--- config.mk ---
export PLATFORM = asap7
export DESIGN_NAME = uart_rx_deserializer
export DESIGN_NICKNAME = d
export VERILOG_FILES = /design/src/rtl/uart_rx_deserializer.sv
export SDC_FILE = /design/constraint.sdc
export NUM_CORES = 1
export LEC_CHECK = 0
export ABC_AREA = 1
export ABC_CLOCK_PERIOD_IN_PS = 705
export BUFFER_PORTS_ARGS = -buffer_cell BUFx3_ASAP7_75t_R
export CAP_MARGIN = 5
export CELL_PAD_IN_SITES_DETAIL_PLACEMENT = 0
export CELL_PAD_IN_SITES_GLOBAL_PLACEMENT = 1
export CORE_MARGIN = 1
export CORE_UTILIZATION = 54
export CORNER = TC
export CTS_BUF_LIST = BUFx8_ASAP7_75t_R
export CTS_CLUSTER_DIAMETER = 15
export DETAILED_ROUTE_END_ITERATION = 6
export PLACE_DENSITY = 0.95
export SETUP_SLACK_MARGIN = 2.0
export SLEW_MARGIN = 30
export SYNTH_ARGS = -nofsm -noshare
export SYNTH_HDL_FRONTEND = slang
export SYNTH_SLANG_ARGS = --single-unit
--- constraint.sdc ---
# times in ps, capacitances in fF
create_clock -name clk -period 705 [get_ports clk]
set_clock_uncertainty 10 [all_clocks]
set_input_delay 70.5 -clock clk [delete_from_list [all_inputs] [get_ports clk]]
set_output_delay 70.5 -clock clk [all_outputs]
set_load 0.5 [all_outputs]
--- src/rtl/uart_rx_deserializer.sv ---
// UART receive deserializer: 2-flop sync, mid-bit sampling; ld/frame_err/parity_err strobe one cycle after the stop sample.
// No backpressure (data holds until next ld); UART_RX_PARITY_EN adds an even parity bit between data and stop.
module uart_rx_deserializer #(
    parameter int CLKS_PER_BIT = 434,
    parameter int DATA_BITS    = 8
) (
    input  logic                 clk,
    input  logic                 clear,
    input  logic                 rx,
    output logic [DATA_BITS-1:0] data,
    output logic                 ld,
    output logic                 frame_err,
    output logic                 parity_err
);

    localparam int CW = $clog2(CLKS_PER_BIT);
    localparam int IW = $clog2(DATA_BITS + 1);
    localparam logic [CW-1:0] HALF_M1  = CW'(CLKS_PER_BIT / 2 - 1);
    localparam logic [CW-1:0] FULL_M1  = CW'(CLKS_PER_BIT - 1);
    localparam logic [IW-1:0] LAST_BIT = IW'(DATA_BITS - 1);

`ifdef UART_RX_PARITY_EN
    typedef enum logic [2:0] {
        S_IDLE, S_START, S_DATA, S_PARITY, S_STOP, S_WAIT_IDLE
    } state_t;
`else
    typedef enum logic [2:0] {
        S_IDLE, S_START, S_DATA, S_STOP, S_WAIT_IDLE
    } state_t;
`endif

    state_t                 state_q, state_d;
    logic                   sync1_q, sync2_q;
    logic                   rx_s;
    logic [CW-1:0]          cnt_q, cnt_d;
    logic [IW-1:0]          idx_q, idx_d;
    logic [DATA_BITS-1:0]   sh_q, sh_d;
    logic [DATA_BITS-1:0]   data_q, data_d;
    logic                   ld_q, ld_d;
    logic                   ferr_q, ferr_d;
`ifdef UART_RX_PARITY_EN
    logic                   par_bad_q, par_bad_d;
    logic                   perr_q, perr_d;
`endif

    assign rx_s = sync2_q;

    always_ff @(posedge clk) begin
        if (clear) begin
            sync1_q <= 1'b1;
            sync2_q <= 1'b1;
        end else begin
            sync1_q <= rx;
            sync2_q <= sync1_q;
        end
    end

    always_ff @(posedge clk) begin
        if (clear) begin
            state_q <= S_IDLE;
            cnt_q   <= '0;
            idx_q   <= '0;
            sh_q    <= '0;
            data_q  <= '0;
            ld_q    <= 1'b0;
            ferr_q  <= 1'b0;
        end else begin
            state_q <= state_d;
            cnt_q   <= cnt_d;
            idx_q   <= idx_d;
            sh_q    <= sh_d;
            data_q  <= data_d;
            ld_q    <= ld_d;
            ferr_q  <= ferr_d;
        end
    end

`ifdef UART_RX_PARITY_EN
    always_ff @(posedge clk) begin
        if (clear) begin
            par_bad_q <= 1'b0;
            perr_q    <= 1'b0;
        end else begin
            par_bad_q <= par_bad_d;
            perr_q    <= perr_d;
        end
    end
`endif

    always_comb begin
        state_d = state_q;
        cnt_d   = cnt_q + CW'(1);
        idx_d   = idx_q;
        sh_d    = sh_q;
        data_d  = data_q;
        ld_d    = 1'b0;
        ferr_d  = 1'b0;
`ifdef UART_RX_PARITY_EN
        par_bad_d = par_bad_q;
        perr_d    = 1'b0;
`endif
        case (state_q)
            S_IDLE: begin
                cnt_d = '0;
                idx_d = '0;
                if (!rx_s) state_d = S_START;
            end
            S_START: begin
                // Mid-start sample: a line back high here was only a glitch.
                if (cnt_q == HALF_M1) begin
                    cnt_d   = '0;
                    state_d = rx_s ? S_IDLE : S_DATA;
                end
            end
            S_DATA: begin
                if (cnt_q == FULL_M1) begin
                    cnt_d = '0;
                    sh_d  = {rx_s, sh_q[DATA_BITS-1:1]};
                    idx_d = idx_q + IW'(1);
                    if (idx_q == LAST_BIT) begin
`ifdef UART_RX_PARITY_EN
                        state_d = S_PARITY;
`else
                        state_d = S_STOP;
`endif
                    end
                end
            end
`ifdef UART_RX_PARITY_EN
            S_PARITY: begin
                if (cnt_q == FULL_M1) begin
                    cnt_d     = '0;
                    par_bad_d = (^sh_q) ^ rx_s;
                    state_d   = S_STOP;
                end
            end
`endif
            S_STOP: begin
                if (cnt_q == FULL_M1) begin
                    cnt_d = '0;
                    if (rx_s) begin
                        data_d  = sh_q;
                        ld_d    = 1'b1;
`ifdef UART_RX_PARITY_EN
                        perr_d  = par_bad_q;
`endif
                        state_d = S_IDLE;
                    end else begin
                        ferr_d  = 1'b1;
                        state_d = S_WAIT_IDLE;
                    end
                end
            end
            S_WAIT_IDLE: begin
                cnt_d = '0;
                if (rx_s) state_d = S_IDLE;
            end
            default: begin
                cnt_d   = '0;
                state_d = S_IDLE;
            end
        endcase
    end

    // Strobes are masked during clear so a pending pulse never overlaps it.
    assign data      = data_q;
    assign ld        = ld_q & ~clear;
    assign frame_err = ferr_q & ~clear;
`ifdef UART_RX_PARITY_EN
    assign parity_err = perr_q & ~clear;
`else
    assign parity_err = 1'b0;
`endif

endmodule
---- Word level (Yosys, flattened, before mapping) ----
Index checks and enable logic that the tools add are counted.
storage, ports and cells
  bits in registers ....................... 36
  bits in latches ......................... 0
  memory bits (writable) .................. 0
  ROM bits ................................ 0
  input bits .............................. 3
  output and inout bits ................... 11
  word-level logic and storage cells ...... 53
  memories ................................ 0
cells by class
  add/sub/neg operators ................... 2
  multiply operators ...................... 0
  div/mod/pow operators ................... 0
  $lt $le $gt $ge ......................... 0
  equality and inequality tests ........... 13
  shift-type cells ........................ 0
  mux-type cells .......................... 16
  bitwise operators ....................... 5
  reduce and logical (&&, ||, !) cells .... 8
operator list
  operator             count
  $mux 3               7
  $mux 9               2
  $pmux 9 s2           1
  $pmux 3 s5           1
  $ne 2x2->1 const B   6
  $add 9x1->9 const B  1
  $eq 9x8->1 const B   1
  $eq 9x9->1 const B   1
  $pmux 4 s2           1
  $eq 3x2->1 const B   2
  $reduce_and 6->1     1
  $add 4x1->4 const B  1
  $eq 4x3->1 const B   1
  $mux 4               1
  $reduce_and 2->1     2
  $eq 3x1->1 const B   1
  $eq 3x3->1 const B   1
  $logic_not 3->1      1
  $not 1->1            3
  $reduce_and 3->1     1
  $reduce_or 3->1      1
  $and 1x1->1          2
  $mux 1               2
  $mux 2               1
  2 further kinds      2

---- Depth between registers and ports, before layout ----
Gate-level depths: netlist (run 1).
  depth in word-level cells ............... 4
  gate-level depth with buffers ........... 8
  depth with buffers taken out ............ 8

---- Worst setup path before layout (run 1) ----
OpenSTA, ideal clock, no wires.
  kind .................................... register to register
  start ................................... register cnt_q[0]
  end ..................................... register cnt_q[7]
  data arrival time ....................... 217.2 ps
  data required time ...................... 674.8 ps
  slack ................................... 457.6 ps
  cell stages (with the launch flop) ...... 8
  path buffers ............................ 0
  period minus slack after synthesis ...... 247.4 ps
  cells stage by stage .................... DFFHQNx1 > NOR2x1 > NAND2x1 > NOR2x1 > NAND2x2 > INVx1 > NAND2x1 > AND3x2
between the ends
  word-level cells in the longest chain between the ends .. 3
  elaborated cells on any way between the ends .. 6
  those cells by class .................... add/sub: 1; eq/ne: 2; mux: 3
ends and longest elaborated chain
  what                                       line           RTL
  start: declaration                         35             logic [CW-1:0] cnt_q, cnt_d;
  start signal: assignment                   69             cnt_q <= cnt_d;
  $add 9x1->9, or another cell as far along  92             cnt_d = cnt_q + CW'(1);
  $mux 9, on equally long branches           110, 116, 139
  $pmux 9 s2 (*)                             102            case (state_q)
Mark *: on every way between the ends. The rest lies on a longest branch, timed or not.
A chain may end at the register's enable or synchronous reset.

---- Worst setup path in the final report (run 1) ----
  start ................................... register cnt_q[4]
  end ..................................... register sh_q[5]
between the ends
  word-level cells in the longest chain between the ends .. 2
ends and longest elaborated chain
  what                               line  RTL
  $eq 9x9->1                         116   if (cnt_q == FULL_M1) begin
  $reduce_and 2->1 (no source line)  -
  end signal: assignment             63    sh_q <= '0;
  end signal: assignment             71    sh_q <= sh_d;
  end: declaration                   37    logic [DATA_BITS-1:0] sh_q, sh_d;
Every way passes these cells.

==> results of run 1 <==
[layout make-up]
class	instances	area, µm²
repair buffers	12	1.05
inverters	40	1.94
clock inverters	2	0.175
tie cells	1	0.0437
clock buffers	6	1.05
fillers	268	19.5
multi-input cells	127	14.3
well taps	52	1.52
flip-flops and latches	36	10.5
[kinds of logic after synthesis]
kind of cell              Yosys count
AOI/OAI and AO/OA                  52
xor gates and xnor gates            4
buffers and inverters              47
DFF                                36
other                               1
and+or+nand+nor                    71
[flip-flops by register name (all words and copies together) (netlist names)]
register,cells
sync1_q,1
data,8
idx_q,4
ld_q,1
state_q,3
ferr_q,1
rx_s,1
cnt_q,9
sh_q,8
[power breakdown]
group          internal (mW)  total (mW)  switching, mW  leakage, nW
registers             0.0655      0.0706        0.00504         7.89
clock network         0.0303      0.0532         0.0229         1.64
logic                 0.0213      0.0552         0.0339         17.9
[through the flow]
step	power, mW	util (%)
3_3_place_gp	0.127	58.6
3_5_place_dp	0.128	58.6
6_report	0.179	61.0
5_1_grt	0.184	61.0
2_1_floorplan	0.123	-
4_1_cts	0.180	61.0
[worst min path at each step]
stage	startpoint	endpoint	slack, ps	depth (start not counted)
after floorplan	sync1_q	rx_s	36	1
after global placement	sync1_q	rx_s	36	1
after detailed placement	sync1_q	rx_s	36	1
after CTS	sync1_q	rx_s	34	1
after global routing	rx	sync1_q	33	2
final	sync1_q	rx_s	35	1
[per-layer routing]
| metal | vias up | GRT usage, % | share of wire [%] | wire, µm |
|---|---|---|---|---|
| M7 | - | 0 | 0 | 0 |
| M6 | 0 | 0 | 0 | 0 |
| M5 | 0 | 1.90 | 2.3 | 8 |
| M4 | 13 | 2.20 | 5.1 | 18 |
| M3 | 43 | 9.35 | 46 | 161 |
| M2 | 842 | 13.6 | 46 | 161 |
| M1 | 682 | - | - | - |
[worst max-delay path: stages, from the launching register on]
cell	delay, ps
DFFHQNx1	70
INVx2	24
NAND2x1	15
NOR3x1	19
AND3x1	85
OA21x2	43
[layout by cell type, fill, tap and decap left out, types with 7 or more instances in the layout]
| cell type | synthesis | layout |
|---|---|---|
| NAND2x1 | 16 | 16 |
| BUFx3 | 1 | 12 |
| AOI21x1 | 23 | 23 |
| AO21x1 | 7 | 7 |
| NOR2x1 | 12 | 12 |
| OA21x2 | 9 | 9 |
| OAI21x1 | 13 | 13 |
| DFFHQNx1 | 36 | 36 |
| AND2x2 | 7 | 7 |
| INVx1 | 29 | 29 |
| NOR2x2 | 8 | 8 |
| INVx2 | 10 | 11 |
| AND3x1 | 9 | 9 |
[cell usage after synthesis]
| cell type | number |
|---|---|
| INVx2 | 10 |
| XOR2x2 | 4 |
| BUFx10 | 1 |
| INVx4 | 1 |
| AND3x2 | 4 |
| NOR2x1 | 12 |
| DFFHQNx1 | 36 |
| TIELOx1 | 1 |
| NOR2x2 | 8 |
| NAND3x1 | 4 |
| OR2x2 | 1 |
| INVx1 | 29 |
| NAND2x1 | 16 |
| BUFx3 | 1 |
| BUFx6f | 1 |
| AND2x4 | 1 |
| AO21x1 | 7 |
| NOR3x1 | 2 |
| NAND3x2 | 1 |
| BUFx12f | 2 |
| OA21x2 | 9 |
| AND2x2 | 7 |
| AND3x1 | 9 |
| AOI21x1 | 23 |
| NAND2x2 | 2 |
| AND3x4 | 3 |
| BUFx2 | 2 |
| OAI21x1 | 13 |
| OR3x1 | 1 |
==> impl_metrics.tcl, run 1 <==
set metrics [dict create \
    status "completed" \
    fin_nets 226 \
    grt_pass1_wl_um 615 \
    critPathRequiredTime_ps 731 \
    slew-limit-headroom_pct 54.0 \
    clk_latency_ps 48 \
    reg2reg_to "sh_q[5]" \
    synth_compound_area_share_pct 20.6 \
    drt_iter0_markers 15 \
    yosysTopAreaCell "DFFHQNx1" \
    cp-start-kind "flop" \
    post-cts-setup-buffer-count 0 \
    grt_pass1_vias 1472 \
    reg2reg_slack_ps 421 \
    ys_seq_area_share_pct 37.7 \
    worstSetupEndpointType "flop" \
    clock_path_buffers 2 \
    cp.arrival_ps 310 \
    diodes 0 \
    syn_area_per_cell_um2 0.132 \
    hp-class "flop to flop" \
    clk_pin_slew_ps 16 \
    r2r_cells 5 \
    cp_max_fo 17 \
    wirelength_um 350 \
    setup-tns-final_ps 0 \
    cts_tree "done" \
    drc 0 \
    synth_top_area_share_pct 37.7 \
    ctsResizeCount 0 \
    postPlaceCellArea_um2 29.3 \
    cp-endpoint "sh_q[5]" \
    area_delta_synth_final_pct 9.63 \
    gp_congestion 0.503 \
    htree_levels 2 \
    yosys_warnings 1 \
    synth_area_leaders "DFFHQNx1, AOI21x1, OAI21x1" \
    die_x_um 9.18 \
    hold_buffers 0 \
    max_freq_mhz 3520 \
    grt_usage_pct 5.52 \
    dr.pass1.iters 2 \
    wire_per_inst_um 1.27 \
    p_leak_nw 27.5 \
    root_buffer "BUFx8" \
    syn_nets 214 \
    finalCritPeriodShare_pct 40.3 \
    fin_crit_ps 284 \
    path_class "flop to flop" \
    drive_gt1_share_pct 31.7 \
    pre_cts_ws_ps 407 \
    synth-simple-area-share_pct 28.4 \
    via_per_inst 5.72 \
    synth-xor-area-share_pct 2.30 \
    grt_max_degree 18 \
    hold_viol 0 \
    syn_area_um2 27.9 \
    vdd_ir_drop_max_mv 1.57 \
    dp_hpwl_um 262 \
    max_cap_viol_count 0 \
    crit_start "cnt_q[4]" \
    netlist_instances 211 \
    yosys.cell_types.count 29 \
    cellPowerDensity_nw_per_um2 5860 \
    io_pins 14 \
    vias 1580 \
    ant_nets 0 \
    start_util_pct 55.7 \
    die_h_um 9.18 \
    setup_viol 0 \
    final.setup.worst_slack_ps 421 \
    synth_fa_ha_area_share_pct 0 \
    dp_cells 268 \
    r2r-start "cnt_q[4]" \
    dieArea_um2 84.3 \
    cts.sinks 36 \
    slew_viol_final 0 \
    cts_buffers 5 \
    portBuffers 12 \
    grt-ovfl-total 0 \
    rows 26 \
    synth_comb_area_leader "simple AND/OR/NAND/NOR gates" \
    worst_pin_slew_ps 147 \
    rsz0062_at_grt "false" \
    stdcell_area_um2 30.5 \
    core_area_um2 50.0 \
    synth_seq_cells 36 \
    instances_no_fill 276 \
    whs_ps 34.6 \
]
No activity file was read; power rests on OpenSTA's default activity.
==> run 2, diff against run 1 <==
Settings changed: ABC_AREA 1 to 0, ABC_CLOCK_PERIOD_IN_PS 705 to 250, CORE_UTILIZATION 54 to 44, PLACE_DENSITY 0.95 to 0.89.
Clock period 705 ps to 250 ps, I/O delays scaled along.
==> impl_metrics.tcl, run 2 <==
set metrics [dict create \
    status "finished with violations" \
    violations "setup timing" \
    yosys_warnings 1 \
    clk_pin_slew_ps 16 \
    vdd_ir_drop_max_mv 3.16 \
    setup_viol 32 \
    pre_cts_ws_ps -19.7 \
    min_path_cells 3 \
    wire_per_inst_um 1.43 \
    gp_congestion 0.516 \
    grt_usage_pct 6.14 \
    worstSetupEndpointType "flop" \
    cts_tree "done" \
    clock_path_buffers 2 \
    dp_cells 286 \
    largest_register_ffs 9 \
    path_buf_inv 1 \
    yosysTopAreaCell "DFFHQNx1" \
    cp_slowest_cell "DFFHQNx1" \
    instances_no_fill 313 \
    synth.most_common_cell "DFFHQNx1" \
    regMostFlops "cnt_q" \
    die_x_um 9.55 \
    fin_crit_ps 267 \
    m4_length_um 26 \
    wl_m3_um 229 \
    via_per_inst 5.87 \
    htree_levels 2 \
    grt_pass1_wl_um 711 \
    cp-start-kind "flop" \
    vias 1838 \
    ys_seq_area_share_pct 41.9 \
    worstPathCellList "BUFx3 > OR4x1 > OR3x1 > OR3x1 > XOR2x2 > AND2x2" \
    hp-class "primary input to flop" \
    syn_nets 202 \
    layout_common_cells "BUFx3, DFFHQNx1, INVx1" \
    path_class "flop to flop" \
    yosys.cell_types.count 25 \
    highest_layer "M5" \
    layout_commonest_cell "BUFx3" \
    synth_area_leaders "DFFHQNx1, NAND2x1, OA211x2" \
    dp_hpwl_um 300 \
    dieArea_um2 91.2 \
    r2r-start "cnt_q[1]" \
    critPathRequiredTime_ps 278 \
    ant_nets 0 \
    area_delta_synth_final_pct 31.9 \
    rows 27 \
    yosys-top-cells-count "DFFHQNx1, INVx1, NAND2x1" \
    synth_seq_cells 36 \
    io_pins 14 \
    reg2reg_to "cnt_q[8]" \
    slew-limit-headroom_pct 79.9 \
    portBuffers 12 \
    cellPowerDensity_nw_per_um2 9810 \
    max_freq_mhz 3750 \
    cp.arrival_ps 294 \
    finalCritPeriodShare_pct 107 \
    synth_top_area_share_pct 41.9 \
    grt-ovfl-total 0 \
    ys.flop_type "DFFHQNx1" \
    wirelength_um 447 \
    start_util_pct 45.8 \
    root_buffer "BUFx8" \
    grt_pass1_vias 1701 \
    drive_gt1_share_pct 44.4 \
    grt_max_degree 19 \
    r2r_cells 6 \
    syn_area_per_cell_um2 0.126 \
    max_cap_viol_count 0 \
    slowest_delay_ps 60 \
    drc 0 \
    rsz0062_at_grt "true" \
    path_delay_family "simple AND/OR/NAND/NOR gates" \
    crit_path_frequent_cell "OR3x1" \
    final.setup.worst_slack_ps -16.6 \
    clk_latency_ps 48 \
    p_leak_nw 37.9 \
    slew_viol_final 0 \
    min_from "rx" \
    core_area_um2 54.7 \
    worst_pin_slew_ps 64.3 \
    cp_max_fo 3 \
    netlist_instances 199 \
    dr.pass1.iters 2 \
    hold_viol 0 \
    drt_iter0_markers 22 \
    cts.sinks 36 \
    diodes 0 \
    synthArstFlopShare_pct 0 \
    die_h_um 9.55 \
    wl_m2_um 184 \
    cts_buffers 5 \
    whs_endpoint "sync1_q" \
    syn_area_um2 25.1 \
    fillerInstances 284 \
    fin_nets 261 \
    reg2reg_slack_ps -17 \
]
[run 2: cell types whose count changed after synthesis, moves of 7 or more]
| cell | previous run | this run |
|---|---|---|
| AOI21x1 | 23 | 1 |
| BUFx2 | 2 | 9 |
| INVx2 | 10 | 0 |
| NAND2x1 | 16 | 29 |
| NOR2x2 | 8 | 0 |
| OA211x2 | 0 | 18 |
| OAI21x1 | 13 | 4 |
[run 2: worst register-to-register path: cells and delay by family (launching register included)]
kind / cells / stage delay (ps)
xor+xnor: 1 / 35
buf+inv: 1 / 26
flops: 1 / 60
simple gates: 4 / 126
[run 2: worst max path at each step]
stage / start / to / slack, ps / depth (start not counted)
final: cnt_q[1] / cnt_q[8] / -17 / 6
after global placement: cnt_q[3] / state_q[1] / -16 / 6
after global routing: cnt_q[1] / cnt_q[8] / -23 / 6
after floorplan: cnt_q[0] / data[6] / -56 / 8
after detailed placement: cnt_q[3] / state_q[1] / -20 / 6
after CTS: cnt_q[3] / data[0] / -13 / 6
[run 2: logic make-up after synthesis]
| logic type | after synthesis | synth area share, % |
|---|---|---|
| AO/OA/AOI/OAI | 35 | 15.5 |
| XOR/XNOR | 2 | 1.28 |
| buffers and inverters | 41 | 9.88 |
| flip-flops | 36 | 41.9 |
| other | 1 | 0.174 |
| AND/OR/NAND/NOR | 84 | 31.3 |
[run 2: area by class of cell]
class                           count  area [µm²]  share of cell area [%]
Clock buffer                        5       0.875                    2.64
Clock inverter                      3       0.219                   0.661
Inverter                           29        1.27                    3.83
Multi-Input combinational cell    121        12.7                    38.4
Sequential cell                    36        10.5                    31.7
Tap cell                           54        1.57                    4.76
Tie cell                            1      0.0437                   0.132
Timing Repair Buffer               64        5.90                    17.8
[run 2: routing by layer]
| metal | track usage [%] | vias up |
|---|---|---|
| M1 | - | 782 |
| M2 | 13.5 | 982 |
| M3 | 12.0 | 62 |
| M4 | 2.62 | 12 |
| M5 | 1.78 | 0 |
| M6 | 0 | 0 |
| M7 | 0 | - |
[run 2: stage by stage]
stage | hold slack [ps] | area [µm²] | power, mW | setup TNS (ps) | utilization [%]
floorplan | 25.1 | 25.5 | 0.188 | -852 | -
global placement | 36.2 | 29.7 | 0.191 | -344 | 54.2
detailed placement | 37.1 | 29.7 | 0.191 | -443 | 54.2
CTS | 6.09 | 32.3 | 0.325 | -267 | 59.0
global route | 5.87 | 33.1 | 0.332 | -523 | 60.5
finish | 6.19 | 33.1 | 0.325 | -310 | 60.5
[run 2: power breakdown]
| part | switching, mW | internal, mW | total [mW] |
|---|---|---|---|
| logic | 0.00842 | 0.00699 | 0.0154 |
| clock network | 0.0641 | 0.0726 | 0.137 |
| registers | 0.000615 | 0.172 | 0.172 |
| total | 0.0731 | 0.251 | 0.325 |
[run 2: what timing repair did]
action	4_1_cts	5_1_grt
hold buffers	2	0
cloned	1	2
pin swaps	13	14
endpoints found under the setup margin	32	32
setup buffers	9	5
gates resized for setup	5	4
endpoints found under the hold margin	2	0
==> run 3, diff against run 2 <==
Settings changed: REMOVE_ABC_BUFFERS set to 1.
==> impl_metrics.tcl, run 3 (same netlist as run 2, synthesis figures left out) <==
set metrics [dict create \
    die_x_um 9.55 \
    die_h_um 9.55 \
    htree_levels 2 \
    wirelength_um 435 \
    largest_register_ffs 9 \
    grt_max_degree 18 \
    m4_length_um 28 \
    pre_cts_ws_ps -36.6 \
    cp-start-kind "flop" \
    io_pins 14 \
    cellPowerDensity_nw_per_um2 9970 \
    drive_gt1_share_pct 42.0 \
    clk_pin_slew_ps 15 \
    layout_common_cells "BUFx3, DFFHQNx1, INVx1" \
    core_area_um2 54.7 \
    path_class "flop to flop" \
    hold_viol 0 \
    ant_nets 0 \
    regMostFlops "cnt_q" \
    grt_usage_pct 6.37 \
    portBuffers 12 \
    cts_buffers 5 \
    status "finished with violations" \
    slew_viol_final 0 \
    start_util_pct 45.8 \
    dp_hpwl_um 284 \
    max_freq_mhz 3690 \
    dieArea_um2 91.2 \
    area_delta_synth_final_pct 28.8 \
    worstSetupEndpointType "flop" \
    via_per_inst 5.98 \
    wire_per_inst_um 1.41 \
    fin_nets 257 \
    critPathRequiredTime_ps 276 \
    root_buffer "BUFx8" \
    p_leak_nw 36.7 \
    drc 0 \
    power_mw 0.322 \
    clock_path_buffers 2 \
    cts.sinks 36 \
    diodes 0 \
    whs_ps 5.96 \
    cp_max_fo 4 \
    grt_pass1_vias 1732 \
    grt_pass1_wl_um 748 \
    slew-limit-headroom_pct 81.7 \
    fillerInstances 289 \
    fin_crit_ps 271 \
    multi_input_area_um2 12.3 \
    cts_tree "done" \
    rows 27 \
    dr.pass1.iters 4 \
    worst_pin_slew_ps 58.5 \
    grt-ovfl-total 0 \
    hp-class "primary input to flop" \
    final.setup.worst_slack_ps -20.8 \
    register_area_um2 10.5 \
    dp_cells 279 \
    violations "setup timing" \
    layout_commonest_cell "BUFx3" \
    wl_m2_um 177 \
    gp_congestion 0.507 \
    cp.arrival_ps 297 \
    setup_viol 32 \
    clk_latency_ps 48 \
    vias 1848 \
    finalCritPeriodShare_pct 108 \
    drt_iter0_markers 32 \
    instances_no_fill 309 \
    vdd_ir_drop_max_mv 3.17 \
    max_cap_viol_count 0 \
    rsz0062_at_grt "true" \
    wl_m3_um 215 \
]
-- run 3: area by class of cell --
type | count | area share (%)
Clock buffer | 5 | 2.71
Clock inverter | 3 | 0.677
Inverter | 29 | 3.93
Multi-Input combinational cell | 121 | 38.0
Sequential cell | 36 | 32.5
Tap cell | 54 | 4.87
Tie cell | 1 | 0.135
Timing Repair Buffer | 60 | 17.1
-- run 3: what timing repair did --
item | in CTS | in global routing
endpoints found under the hold margin | 2 | 0
setup buffers | 15 | 1
endpoints found under the setup margin | 32 | 32
gates cloned | 3 | 1
hold buffers | 2 | 0
gates resized for setup | 5 | 2
pin swaps | 29 | 11
-- run 3: final timing paths --
kind         startpoint        to  slack (ps)  cells after the start
min                  rx   sync1_q           6                      3
min reg2reg     sync1_q      rx_s          36                      1
max            cnt_q[3]  idx_q[1]         -21                      7
max reg2reg    cnt_q[3]  idx_q[1]         -21                      7
-- run 3: layer usage --
| layer | track usage (%) | up-vias | part of all wire (%) |
|---|---|---|---|
| M5 | 2.16 | 0 | 3.0 |
| M7 | 0 | - | 0 |
| M1 | - | 774 | - |
| M3 | 12.5 | 71 | 49 |
| M2 | 14.2 | 991 | 41 |
| M6 | 0 | 0 | 0 |
| M4 | 2.16 | 12 | 6.4 |
-- run 3: critical path: stages (launching register included) --
cell and delay, ps:
DFFHQNx1 58, INVx1 15, OR5x1 52, BUFx3 24, OAI21x1 21, BUFx3 25
AND5x1 36, AO21x1 17
-- run 3: report_power, final --
group          total, mW  switching, mW  internal (mW)
Clock              0.135         0.0624         0.0726
Combinational     0.0149        0.00796        0.00689
Sequential         0.172       0.000434          0.172
Total              0.322         0.0708          0.251
-- run 3: per-stage QoR --
stage | cell area [µm²] | TNS [ps] | util, %
2_1_floorplan | 23.9 | -1933 | -
3_3_place_gp | 29.0 | -741 | 53.0
3_5_place_dp | 29.0 | -816 | 53.0
4_1_cts | 32.0 | -427 | 58.5
5_1_grt | 32.3 | -654 | 59.0
6_report | 32.3 | -427 | 59.0
